--- config.mk ---
export PLATFORM = ihp-sg13g2
export DESIGN_NAME = fp_result_queue
export DESIGN_NICKNAME = d
export VERILOG_FILES = /design/src/rtl/fp_result_queue.sv
export SDC_FILE = /design/constraint.sdc
export NUM_CORES = 1
export LEC_CHECK = 0
export ABC_AREA = 1
export BUFFER_PORTS_ARGS = -buffer_cell sg13g2_buf_4
export CAP_MARGIN = 20
export CORE_MARGIN = 35
export CORE_UTILIZATION = 40
export DETAILED_ROUTE_END_ITERATION = 8
export SKIP_CTS_REPAIR_TIMING = 1
export SLEW_MARGIN = 20
export SYNTH_ARGS = -nofsm -noshare
export SYNTH_HDL_FRONTEND = slang
export SYNTH_HIERARCHICAL = 1
export SYNTH_SLANG_ARGS = --single-unit
--- constraint.sdc ---
create_clock -name clk -period 0.85 [get_ports clk]
set_input_delay 0.0425 -clock clk [delete_from_list [all_inputs] [get_ports clk]]
set_output_delay 0.0425 -clock clk [all_outputs]
set_load 0.02 [all_outputs]
--- src/rtl/fp_result_queue.sv ---
// fp_result_queue: FIFO of add/sub results waiting for FP register writeback.
// Each entry carries its result, destination index and a 4-bit classification
// {nan, inf, zero, neg} that is computed once, when the entry is pushed.

// Single-precision classifier; purely combinational.
module fp_classify (
  input  logic [31:0] val_i,
  output logic [3:0]  flags_o
);
  logic [7:0]  exp;
  logic [22:0] man;

  // Split the fields; denormals (exp 0, man != 0) are not reported as zero.
  always_comb begin
    exp     = val_i[30:23];
    man     = val_i[22:0];
    flags_o = {(exp == 8'hFF) && (man != 23'd0),
               (exp == 8'hFF) && (man == 23'd0),
               (exp == 8'h00) && (man == 23'd0),
               val_i[31]};
  end
endmodule

module fp_result_queue #(
  parameter int DEPTH  = 4,   // power of two, >= 2
  parameter int DEST_W = 5
) (
  input  logic                      clk,
  input  logic                      rst_n,
  input  logic                      flush,
  input  logic                      in_valid,
  output logic                      in_ready,
  input  logic [31:0]               in_result,
  input  logic [DEST_W-1:0]         in_dest,
  output logic                      out_valid,
  input  logic                      out_ready,
  output logic [31:0]               out_result,
  output logic [DEST_W-1:0]         out_dest,
  output logic [3:0]                out_flags,
  output logic [$clog2(DEPTH):0]    count
);
  localparam int AW = $clog2(DEPTH);
  localparam int CW = AW + 1;
  localparam logic [CW-1:0] FULL = CW'(DEPTH);

  typedef struct packed {
    logic [31:0]       result;
    logic [DEST_W-1:0] dest;
    logic [3:0]        flags;
  } entry_t;

  entry_t          mem [DEPTH];
  entry_t          wr_entry;
  entry_t          last_q;       // last popped entry, shown while empty
  logic [AW-1:0]   wr_ptr_q, wr_ptr_d;
  logic [AW-1:0]   rd_ptr_q, rd_ptr_d;
  logic [CW-1:0]   count_q, count_d;
  logic [3:0]      in_flags;
  logic            push, pop;

  fp_classify u_cls (
    .val_i   (in_result),
    .flags_o (in_flags)
  );

  // Handshakes depend only on registered occupancy: no out_ready or flush
  // path into in_ready, and no empty-queue bypass to the output.
  always_comb begin
    in_ready  = (count_q != FULL);
    out_valid = (count_q != '0);
    push      = in_valid && in_ready;
    pop       = out_valid && out_ready;
    wr_entry  = '{result: in_result, dest: in_dest, flags: in_flags};
  end

  // Next-state for pointers and occupancy; flush overrides push and pop.
  always_comb begin
    wr_ptr_d = wr_ptr_q;
    rd_ptr_d = rd_ptr_q;
    count_d  = count_q;
    if (flush) begin
      wr_ptr_d = '0;
      rd_ptr_d = '0;
      count_d  = '0;
    end else begin
      if (push) wr_ptr_d = wr_ptr_q + AW'(1);
      if (pop)  rd_ptr_d = rd_ptr_q + AW'(1);
      unique case ({push, pop})
        2'b10:   count_d = count_q + CW'(1);
        2'b01:   count_d = count_q - CW'(1);
        default: count_d = count_q;
      endcase
    end
  end

  // Control state, cleared asynchronously.
  always_ff @(posedge clk or negedge rst_n) begin
    if (!rst_n) begin
      wr_ptr_q <= '0;
      rd_ptr_q <= '0;
      count_q  <= '0;
      last_q   <= '0;
    end else begin
      wr_ptr_q <= wr_ptr_d;
      rd_ptr_q <= rd_ptr_d;
      count_q  <= count_d;
      if (pop && !flush) last_q <= mem[rd_ptr_q];
    end
  end

  // Entry storage; contents need no reset since count gates visibility.
  always_ff @(posedge clk) begin
    if (push && !flush) mem[wr_ptr_q] <= wr_entry;
  end

  // Head entry while non-empty, otherwise the last popped (or reset) values.
  always_comb begin
    count      = count_q;
    out_result = out_valid ? mem[rd_ptr_q].result : last_q.result;
    out_dest   = out_valid ? mem[rd_ptr_q].dest   : last_q.dest;
    out_flags  = out_valid ? mem[rd_ptr_q].flags  : last_q.flags;
  end
endmodule

==> run_results.csv, run 1 <==
group,metric,value,unit
final_layout,final_common_cell,"nand2_1",
setup_path,cp.required,0.81,ns
setup_path,startpoint_type,"flop",
setup_path,crit_chain,"inv_4 -> buf_8 -> buf_2 -> nand2_1 -> a22oi_1 -> nand2_1 -> o21ai_1 -> buf_4",
sta,whs,-0.000630,ns
global_routing,grt_pass1_vias,8878,
routing,vias,9101,
synthesis,ys_warn_count,4,
sta,fin_crit_sh,155,%
setup_path,crit_type,"reg -> out",
placed_design,place_inst,1575,
setup_path,cp_top_family,"buffers and inverters",
final_layout,finalNetCount,1721,
synthesis,synth_seq_cells,212,
setup_path,cp_num_buf_inv,4,
placed_design,gp_congestion,0.504,
final_layout,layout.cells.non_filler,1679,
sta,max_slew_margin,91.1,%
status,failed_checks,"hold timing, setup timing",
floorplan,die_y,286,µm
routing,drtAntennaViolNets,0,
global_routing,grt_pass1_wl,57500,µm
routing,vias_per_cell,5.42,
floorplan,ios,88,
synthesis,synth_top_area_cell,"dfrbpq_1",
setup_path,max_stage_delay,0.21,ns
power,power_per_cell_area,1440,mW/mm²
routing,metal4_length,905,µm
global_routing,grt_remaining_overflow,0,
floorplan,rows,56,
placed_design,portBuffers,87,
floorplan,coreArea,0.0457,mm²
floorplan,die_width,286,µm
routing,drt_iter0_drc,401,
routing,routed-wl-metal3,17700,µm
final_layout,layout.cells.most_common_list,"nand2_1 (258), o21ai_1 (252), dfrbpq_1 (207)",
final_layout,diodes,0,
routing,wl_per_cell,24.1,µm
job,maxCapViolCount,0,
floorplan,tap_cells,0,
cts,numCtsBuffers,32,
routing,drcViolationCount,0,
sta,rsz0062_at_grt,"yes",
sta,finalWorstSetupSlack,-0.470,ns
final_layout,fillers,2279,
synthesis,synth.distinct_cells,26,
cts,cts.clk_slew.worst_paths,0.03,ns
setup_path,cpMostUsedCell,"nand2_1",
final_layout,synthToLayoutAreaGrowth,48.8,%
placed_design,hpwl,29700,µm
synthesis,netlist_instances,1168,
global_routing,antenna_found_initial,0,
setup_path,crit_slowest_cell,"dfrbpq_2",
synthesis,yosysSeqAreaShare,55.5,%
setup_path,path_depth,8,
setup_path,crit_path_max_fanout,7,
synthesis,synth.avg_cell_area,16.0,µm²
sta,setup_viol,255,
synthesis,ys.flop_type,"dfrbpq_1",
status,status,"finished with violations",
sta,fin_skew,0.00589,ns
cts,cts_tree,"done",
routing,firstDrtPassIters,5,
setup_path,reg2regPathDepth,13,
floorplan,start_util,40.9,%
sta,finalHoldViolations,1,
synthesis,synthTopCellsByArea,"dfrbpq_1 (56%), nand2_1 (13%), o21ai_1 (12%)",
sta,fmax,758,MHz
power,cellLeakagePower,1380,nW
synthesis,syn_area,0.0187,mm²
power,ir_worst_vdd,20300,µV
setup_path,cp.arrival,1.28,ns
cts,clk_latency,0.30,ns
final_layout,drive_above_1_share,26.2,%
sta,min_period,1.32,ns
min_path,hold_depth,3,
global_routing,grt_use_total,5.88,%
cts,htreeDepth,2,
cts,cts_sinks,212,
cts,ctsLongestPathBuffers,3,
sta,drv_fanout,0,
synthesis,yosysTopAreaCellShare,55.5,%
sta,worstMarginPinSlew,0.223,ns
placed_design,place_ws,-0.299,ns
cts,root_buffer,"buf_8",
sta,fin_setup_tns,-67.74,ns
routing,wl_metal2,21900,µm
floorplan,dieArea,0.0820,mm²
setup_path,crit_path_end_kind,"output pin",
global_routing,grt_max_degree,9,
sta,slew_violations,0,
routing,routed_wl,40500,µm
min_path,hold_class,"in -> reg",
-- per-stage QoR --
stage	cell area, µm²	total power [mW]	util (%)
final	27800	40.0	60.9
after global routing	27800	41.9	60.9
after CTS	24600	38.5	53.8
after detailed placement	23200	30.4	50.8
after global placement	23200	30.1	50.7
after floorplan	20500	25.1	-
-- cell usage after synthesis (4+ instances only) --
| library cell | number |
|---|---|
| buf_4 | 10 |
| inv_1 | 93 |
| nand3_1 | 7 |
| buf_16 | 4 |
| nand2_2 | 11 |
| inv_2 | 4 |
| buf_8 | 23 |
| buf_2 | 22 |
| nor2_1 | 10 |
| o21ai_1 | 252 |
| nor2_2 | 14 |
| buf_1 | 23 |
| a21oi_1 | 84 |
| dfrbpq_1 | 212 |
| a22oi_1 | 41 |
| nand2_1 | 345 |
-- worst paths after layout --
check                      slack, ns                     from                     end
hold / removal               -0.0006            in_result[25]    mem[2][34]$_DFFE_PP_
max in group asynchronous       0.19                    rst_n  last_q[33]$_DFFE_PN0P_
min in group asynchronous       0.37                    rst_n    count[2]$_DFFE_PN0P_
setup / recovery               -0.47  rd_ptr_q[0]$_DFFE_PN0P_          out_result[26]
setup reg to reg               -0.32     count[1]$_DFFE_PN0P_    mem[0][31]$_DFFE_PP_
hold reg to reg                 0.29     mem[2][20]$_DFFE_PP_    mem[2][20]$_DFFE_PP_
-- power by group --
group	internal [mW]	switching [mW]
Sequential	18.2	1.19
Combinational	6.36	6.15
Clock	5.20	2.86
Total	29.8	10.2
-- cell families after synthesis --
logic type             Yosys count  synth area share [%]
AO/OA/AOI/OAI                  377                  18.7
buffers and inverters          180                  9.52
other                            1                0.0388
XOR/XNOR                         1                0.0776
flip-flops                     212                  55.5
AND/OR/NAND/NOR                397                  16.2
-- flip-flops by register name, indices dropped and copies added, names as in the netlist --
name / cells
wr_ptr_q: 2
count: 3
last_q: 41
rd_ptr_q: 2
mem: 164
-- area by class of cell --
| class | count | area [µm²] | area share (%) |
|---|---|---|---|
| flip-flops and latches | 212 | 10400 | 37.3 |
| tie cells | 164 | 1190 | 4.28 |
| inverters | 98 | 555 | 1.99 |
| multi-input cells | 775 | 6940 | 24.9 |
| clock buffers | 33 | 1390 | 4.99 |
| clock inverters | 1 | 10.9 | 0.0391 |
| repair buffers | 396 | 7360 | 26.4 |
-- metal layers --
layer	global-route usage (%)	part of all wire, %	vias to the layer above
Metal1	-	-	4885
Metal2	13.9	54	4066
Metal3	9.94	44	144
Metal4	0	2.2	6
Metal5	0	0.074	-
-- worst min-delay path: stages --
cell	delay, ns
buf_4	0.06
inv_1	0.08
o21ai_1	0.08
(Power assumes the default switching activity.)
==> inputs of run 2 (changes only) <==
- RECOVER_POWER: unset -> 25
==> run_results.csv, run 2 (synthesis gave the netlist of run 1 again) <==
group,metric,value,unit
cts,ctsLongestPathBuffers,3,
setup_path,cp.required,0.81,ns
final_layout,fillers,2281,
final_layout,drive_above_1_share,26.1,%
final_layout,regMostFlops,"mem",
routing,vias_per_cell,5.42,
placed_design,portBuffers,87,
routing,vias,9099,
status,status,"finished with violations",
cts,root_buffer,"buf_8",
final_layout,synthToLayoutAreaGrowth,48.7,%
routing,drt_iter0_drc,401,
cts,cts_tree,"done",
setup_path,cpMostUsedCell,"nand2_1",
sta,worstMarginPinSlew,0.324,ns
routing,drtAntennaViolNets,0,
floorplan,rows,56,
routing,routed_wl,40500,µm
global_routing,grt_max_degree,9,
placed_design,gp_congestion,0.504,
job,maxCapViolCount,0,
final_layout,layout.cells.non_filler,1679,
global_routing,grt_pass1_wl,57500,µm
sta,slew_violations,0,
sta,fin_crit_sh,155,%
sta,min_period,1.32,ns
cts,numCtsBuffers,32,
cts,clk_latency,0.30,ns
status,failed_checks,"hold timing, setup timing",
routing,drcViolationCount,0,
setup_path,crit_slowest_cell,"dfrbpq_2",
placed_design,place_ws,-0.299,ns
sta,finalWorstSetupSlack,-0.470,ns
final_layout,diodes,0,
final_layout,final_common_cell,"nand2_1",
final_layout,largest_reg_flops,164,
routing,wl_per_cell,24.1,µm
final_layout,finalNetCount,1721,
setup_path,crit_chain,"inv_4 -> buf_8 -> buf_2 -> nand2_1 -> a22oi_1 -> nand2_1 -> o21ai_1 -> buf_4",
sta,max_slew_margin,87.1,%
setup_path,crit_type,"reg -> out",
sta,whs,-0.000608,ns
sta,fmax,758,MHz
power,power_per_cell_area,1440,mW/mm²
cts,cts_sinks,212,
global_routing,antenna_found_initial,0,
global_routing,grt_remaining_overflow,0,
sta,setup_viol,272,
placed_design,place_inst,1575,
power,ir_worst_vdd,20300,µV
setup_path,startpoint_type,"flop",
placed_design,dpl-instance-area,0.0232,mm²
sta,finalHoldViolations,1,
setup_path,cp.arrival,1.28,ns
power,cellLeakagePower,1380,nW
floorplan,ios,88,
floorplan,start_util,40.9,%
sta,drv_fanout,0,
min_path,hold_class,"in -> reg",
floorplan,coreArea,0.0457,mm²
placed_design,hpwl,29700,µm
cts,cts.clk_slew.worst_paths,0.03,ns
floorplan,die_y,286,µm
sta,rsz0062_at_grt,"yes",
sta,fin_skew,0.00592,ns
floorplan,die_width,286,µm
global_routing,grt_pass1_vias,8878,
cts,htreeDepth,2,
routing,firstDrtPassIters,5,
final_layout,layout.cells.most_common_list,"nand2_1 (258), o21ai_1 (252), dfrbpq_1 (207)",
final_layout,final_area,0.0278,mm²
setup_path,max_stage_delay,0.21,ns
setup_path,crit_path_end_kind,"output pin",
floorplan,tap_cells,0,
global_routing,grt_use_total,5.88,%
setup_path,crit_path_max_fanout,7,
sta,fin_setup_tns,-68.29,ns
floorplan,dieArea,0.0820,mm²
## run 2: power breakdown
group          total, mW  switching (mW)  internal (mW)
Combinational       12.5            6.15           6.36
Clock               8.06            2.86           5.20
Sequential          19.4            1.19           18.2
## run 2: routing by layer
metal | share of wire (%) | vias up | wire, µm | track usage [%]
Metal5 | 0.074 | - | 30 | 0
Metal4 | 2.2 | 6 | 905 | 0
Metal3 | 44 | 144 | 17700 | 9.94
Metal2 | 54 | 4064 | 21900 | 13.9
Metal1 | - | 4885 | - | -
## run 2: cell type report
type	count	area (µm²)	share of cell area [%]
inverter	98	555	2.00
timing repair buffer	396	7340	26.4
clock buffer	33	1390	4.99
multi-input combinational	775	6940	24.9
tie	164	1190	4.28
clock inverter	1	10.9	0.0391
sequential	212	10400	37.4
## run 2: per-stage QoR
| stage | power [mW] | utilization, % |
|---|---|---|
| after floorplan | 25.1 | - |
| after global placement | 30.1 | 50.7 |
| after detailed placement | 30.4 | 50.8 |
| after CTS | 38.5 | 53.8 |
| after global routing | 41.9 | 60.8 |
| final | 40.0 | 60.8 |
## run 2: critical path, delay by kind of cell, from the launching register on
kind,cells,cell delay [ns]
buffers and inverters,4,0.39
AOI/OAI and AO/OA,2,0.21
and+or+nand+nor,2,0.16
DFF,1,0.21
## run 2: final timing paths
| path | end | slack [ns] | startpoint | depth (start not counted) |
|---|---|---|---|---|
| max | out_result[26] | -0.47 | rd_ptr_q[0]$_DFFE_PN0P_ | 8 |
| max reg2reg | mem[0][31]$_DFFE_PP_ | -0.32 | count[1]$_DFFE_PN0P_ | 13 |
| min | mem[2][34]$_DFFE_PP_ | -0.0006 | in_result[25] | 3 |
| min reg2reg | mem[2][20]$_DFFE_PP_ | 0.29 | mem[2][20]$_DFFE_PP_ | 2 |
| max in group asynchronous | last_q[28]$_DFFE_PN0P_ | -0.05 | rst_n | 4 |
| min in group asynchronous | count[2]$_DFFE_PN0P_ | 0.55 | rst_n | 2 |
==> inputs of run 3 (changes only) <==
--- a/config.mk
+++ b/config.mk
@@ -12,7 +12,7 @@
 export CORE_UTILIZATION = 40
 export DETAILED_ROUTE_END_ITERATION = 8
-export RECOVER_POWER = 25
+export RECOVER_POWER = 100
 export SKIP_CTS_REPAIR_TIMING = 1
-export SLEW_MARGIN = 20
+export SLEW_MARGIN = 10
 export SYNTH_ARGS = -nofsm -noshare
 export SYNTH_HDL_FRONTEND = slang
==> constraint.sdc (replaced) <==
create_clock -name clk -period 0.85 [get_ports clk]
set_input_delay 0.2125 -clock clk [delete_from_list [all_inputs] [get_ports clk]]
set_output_delay 0.2125 -clock clk [all_outputs]
set_load 0.02 [all_outputs]
==> run_results.csv, run 3 (synthesis gave the netlist of run 1 again) <==
group,metric,value,unit
job,maxCapViolCount,0,
placed_design,gp_congestion,0.507,
cts,clk_latency,0.30,ns
cts,cts.clk_slew.worst_paths,0.03,ns
status,failed_checks,"setup timing",
floorplan,ios,88,
final_layout,drive_above_1_share,24.6,%
routing,wl_per_cell,23.7,µm
global_routing,grt_remaining_overflow,0,
sta,worstMarginPinSlew,0.273,ns
final_layout,final_common_cell,"nand2_1",
final_layout,finalNetCount,1805,
status,status,"finished with violations",
floorplan,coreArea,0.0457,mm²
global_routing,grt_pass1_wl,60000,µm
cts,root_buffer,"buf_8",
routing,drtAntennaViolNets,0,
sta,fmax,645,MHz
sta,rsz0062_at_grt,"yes",
global_routing,grt_max_degree,9,
power,cellLeakagePower,1350,nW
sta,drv_fanout,0,
global_routing,grt_use_total,6.13,%
floorplan,start_util,40.9,%
sta,fin_skew,0.00770,ns
final_layout,fillers,2235,
floorplan,dieArea,0.0820,mm²
setup_path,crit_type,"reg -> out",
placed_design,portBuffers,87,
floorplan,rows,56,
final_layout,diodes,0,
sta,max_slew_margin,89.1,%
floorplan,die_width,286,µm
cts,numCtsBuffers,32,
cts,cts_sinks,212,
sta,finalHoldViolations,0,
floorplan,die_y,286,µm
routing,firstDrtPassIters,5,
sta,finalWorstSetupSlack,-0.699,ns
global_routing,grt_pass1_vias,9268,
cts,htreeDepth,2,
floorplan,tap_cells,0,
placed_design,hpwl,30500,µm
power,power_per_cell_area,1430,mW/mm²
routing,vias,9376,
setup_path,crit_path_max_fanout,8,
final_layout,synthToLayoutAreaGrowth,52.4,%
setup_path,cp.arrival,1.34,ns
sta,min_period,1.55,ns
cts,ctsLongestPathBuffers,3,
global_routing,antenna_found_initial,0,
power,ir_worst_vdd,36000,µV
sta,fin_setup_tns,-82.98,ns
final_layout,layout.cells.non_filler,1763,
routing,drt_iter0_drc,423,
min_path,hold_class,"in -> reg",
sta,fin_crit_sh,182,%
setup_path,cp.required,0.64,ns
sta,setup_viol,258,
routing,drcViolationCount,0,
cts,cts_tree,"done",
setup_path,crit_path_end_kind,"output pin",
setup_path,startpoint_type,"flop",
final_layout,largest_reg_flops,164,
sta,slew_violations,0,
final_layout,regMostFlops,"mem",
routing,vias_per_cell,5.32,
placed_design,place_inst,1661,
final_layout,layout.cells.most_common_list,"nand2_1 (264), o21ai_1 (252), buf_1 (214)",
routing,routed_wl,41800,µm
[run 3: final cells by class]
cell class	count	area (µm²)	share of cell area [%]
flip-flops and latches	212	10400	36.5
repair buffers	480	8070	28.3
multi-input cells	775	6890	24.2
clock buffers	33	1390	4.87
tie cells	164	1190	4.17
inverters	98	564	1.98
clock inverters	1	10.9	0.0382
[run 3: critical path: stages (launching register included)]
cell,delay [ns]
dfrbpq_2,0.24
buf_8,0.13
buf_8,0.08
a21oi_1,0.06
a22oi_1,0.17
nand2_1,0.12
o21ai_1,0.08
buf_4,0.15
[run 3: path summary, 6_finish.rpt]
check	startpoint	endpoint	slack, ns	cells past startpoint
max	rd_ptr_q[0]$_DFFE_PN0P_	out_result[20]	-0.70	7
min	flush	rd_ptr_q[0]$_DFFE_PN0P_	0.13	3
max reg2reg	rd_ptr_q[0]$_DFFE_PN0P_	last_q[0]$_DFFE_PN0P_	-0.57	14
min reg2reg	mem[2][18]$_DFFE_PP_	mem[2][18]$_DFFE_PP_	0.28	2
max in group asynchronous	rst_n	last_q[30]$_DFFE_PN0P_	0.07	3
min in group asynchronous	rst_n	last_q[40]$_DFFE_PN0P_	0.15	1
[run 3: metrics by stage]
step | instance area (µm²) | hold WS (ns) | setup slack [ns] | utilization (%) | power, mW
finish | 28500 | 0.128 | -0.699 | 62.4 | 40.7
global route | 28500 | 0.104 | -0.808 | 62.4 | 42.7
CTS | 25100 | 0.103 | -0.727 | 54.9 | 38.6
detailed placement | 23700 | 0.280 | -0.395 | 51.8 | 30.5
global placement | 23700 | 0.276 | -0.364 | 51.8 | 30.1
floorplan | 20600 | 0.266 | -0.202 | - | 25.6
[run 3: metal layers]
layer	vias to the layer above	track usage (%)	wire length, µm
Metal1	5059	-	-
Metal2	4159	14.6	22900
Metal3	158	10.3	17900
Metal4	0	0	1080
Metal5	-	0	0
[run 3: where the power goes]
| part | internal, mW | switching (mW) |
|---|---|---|
| clock network | 5.20 | 2.90 |
| registers | 18.2 | 1.08 |
| logic | 6.76 | 6.55 |
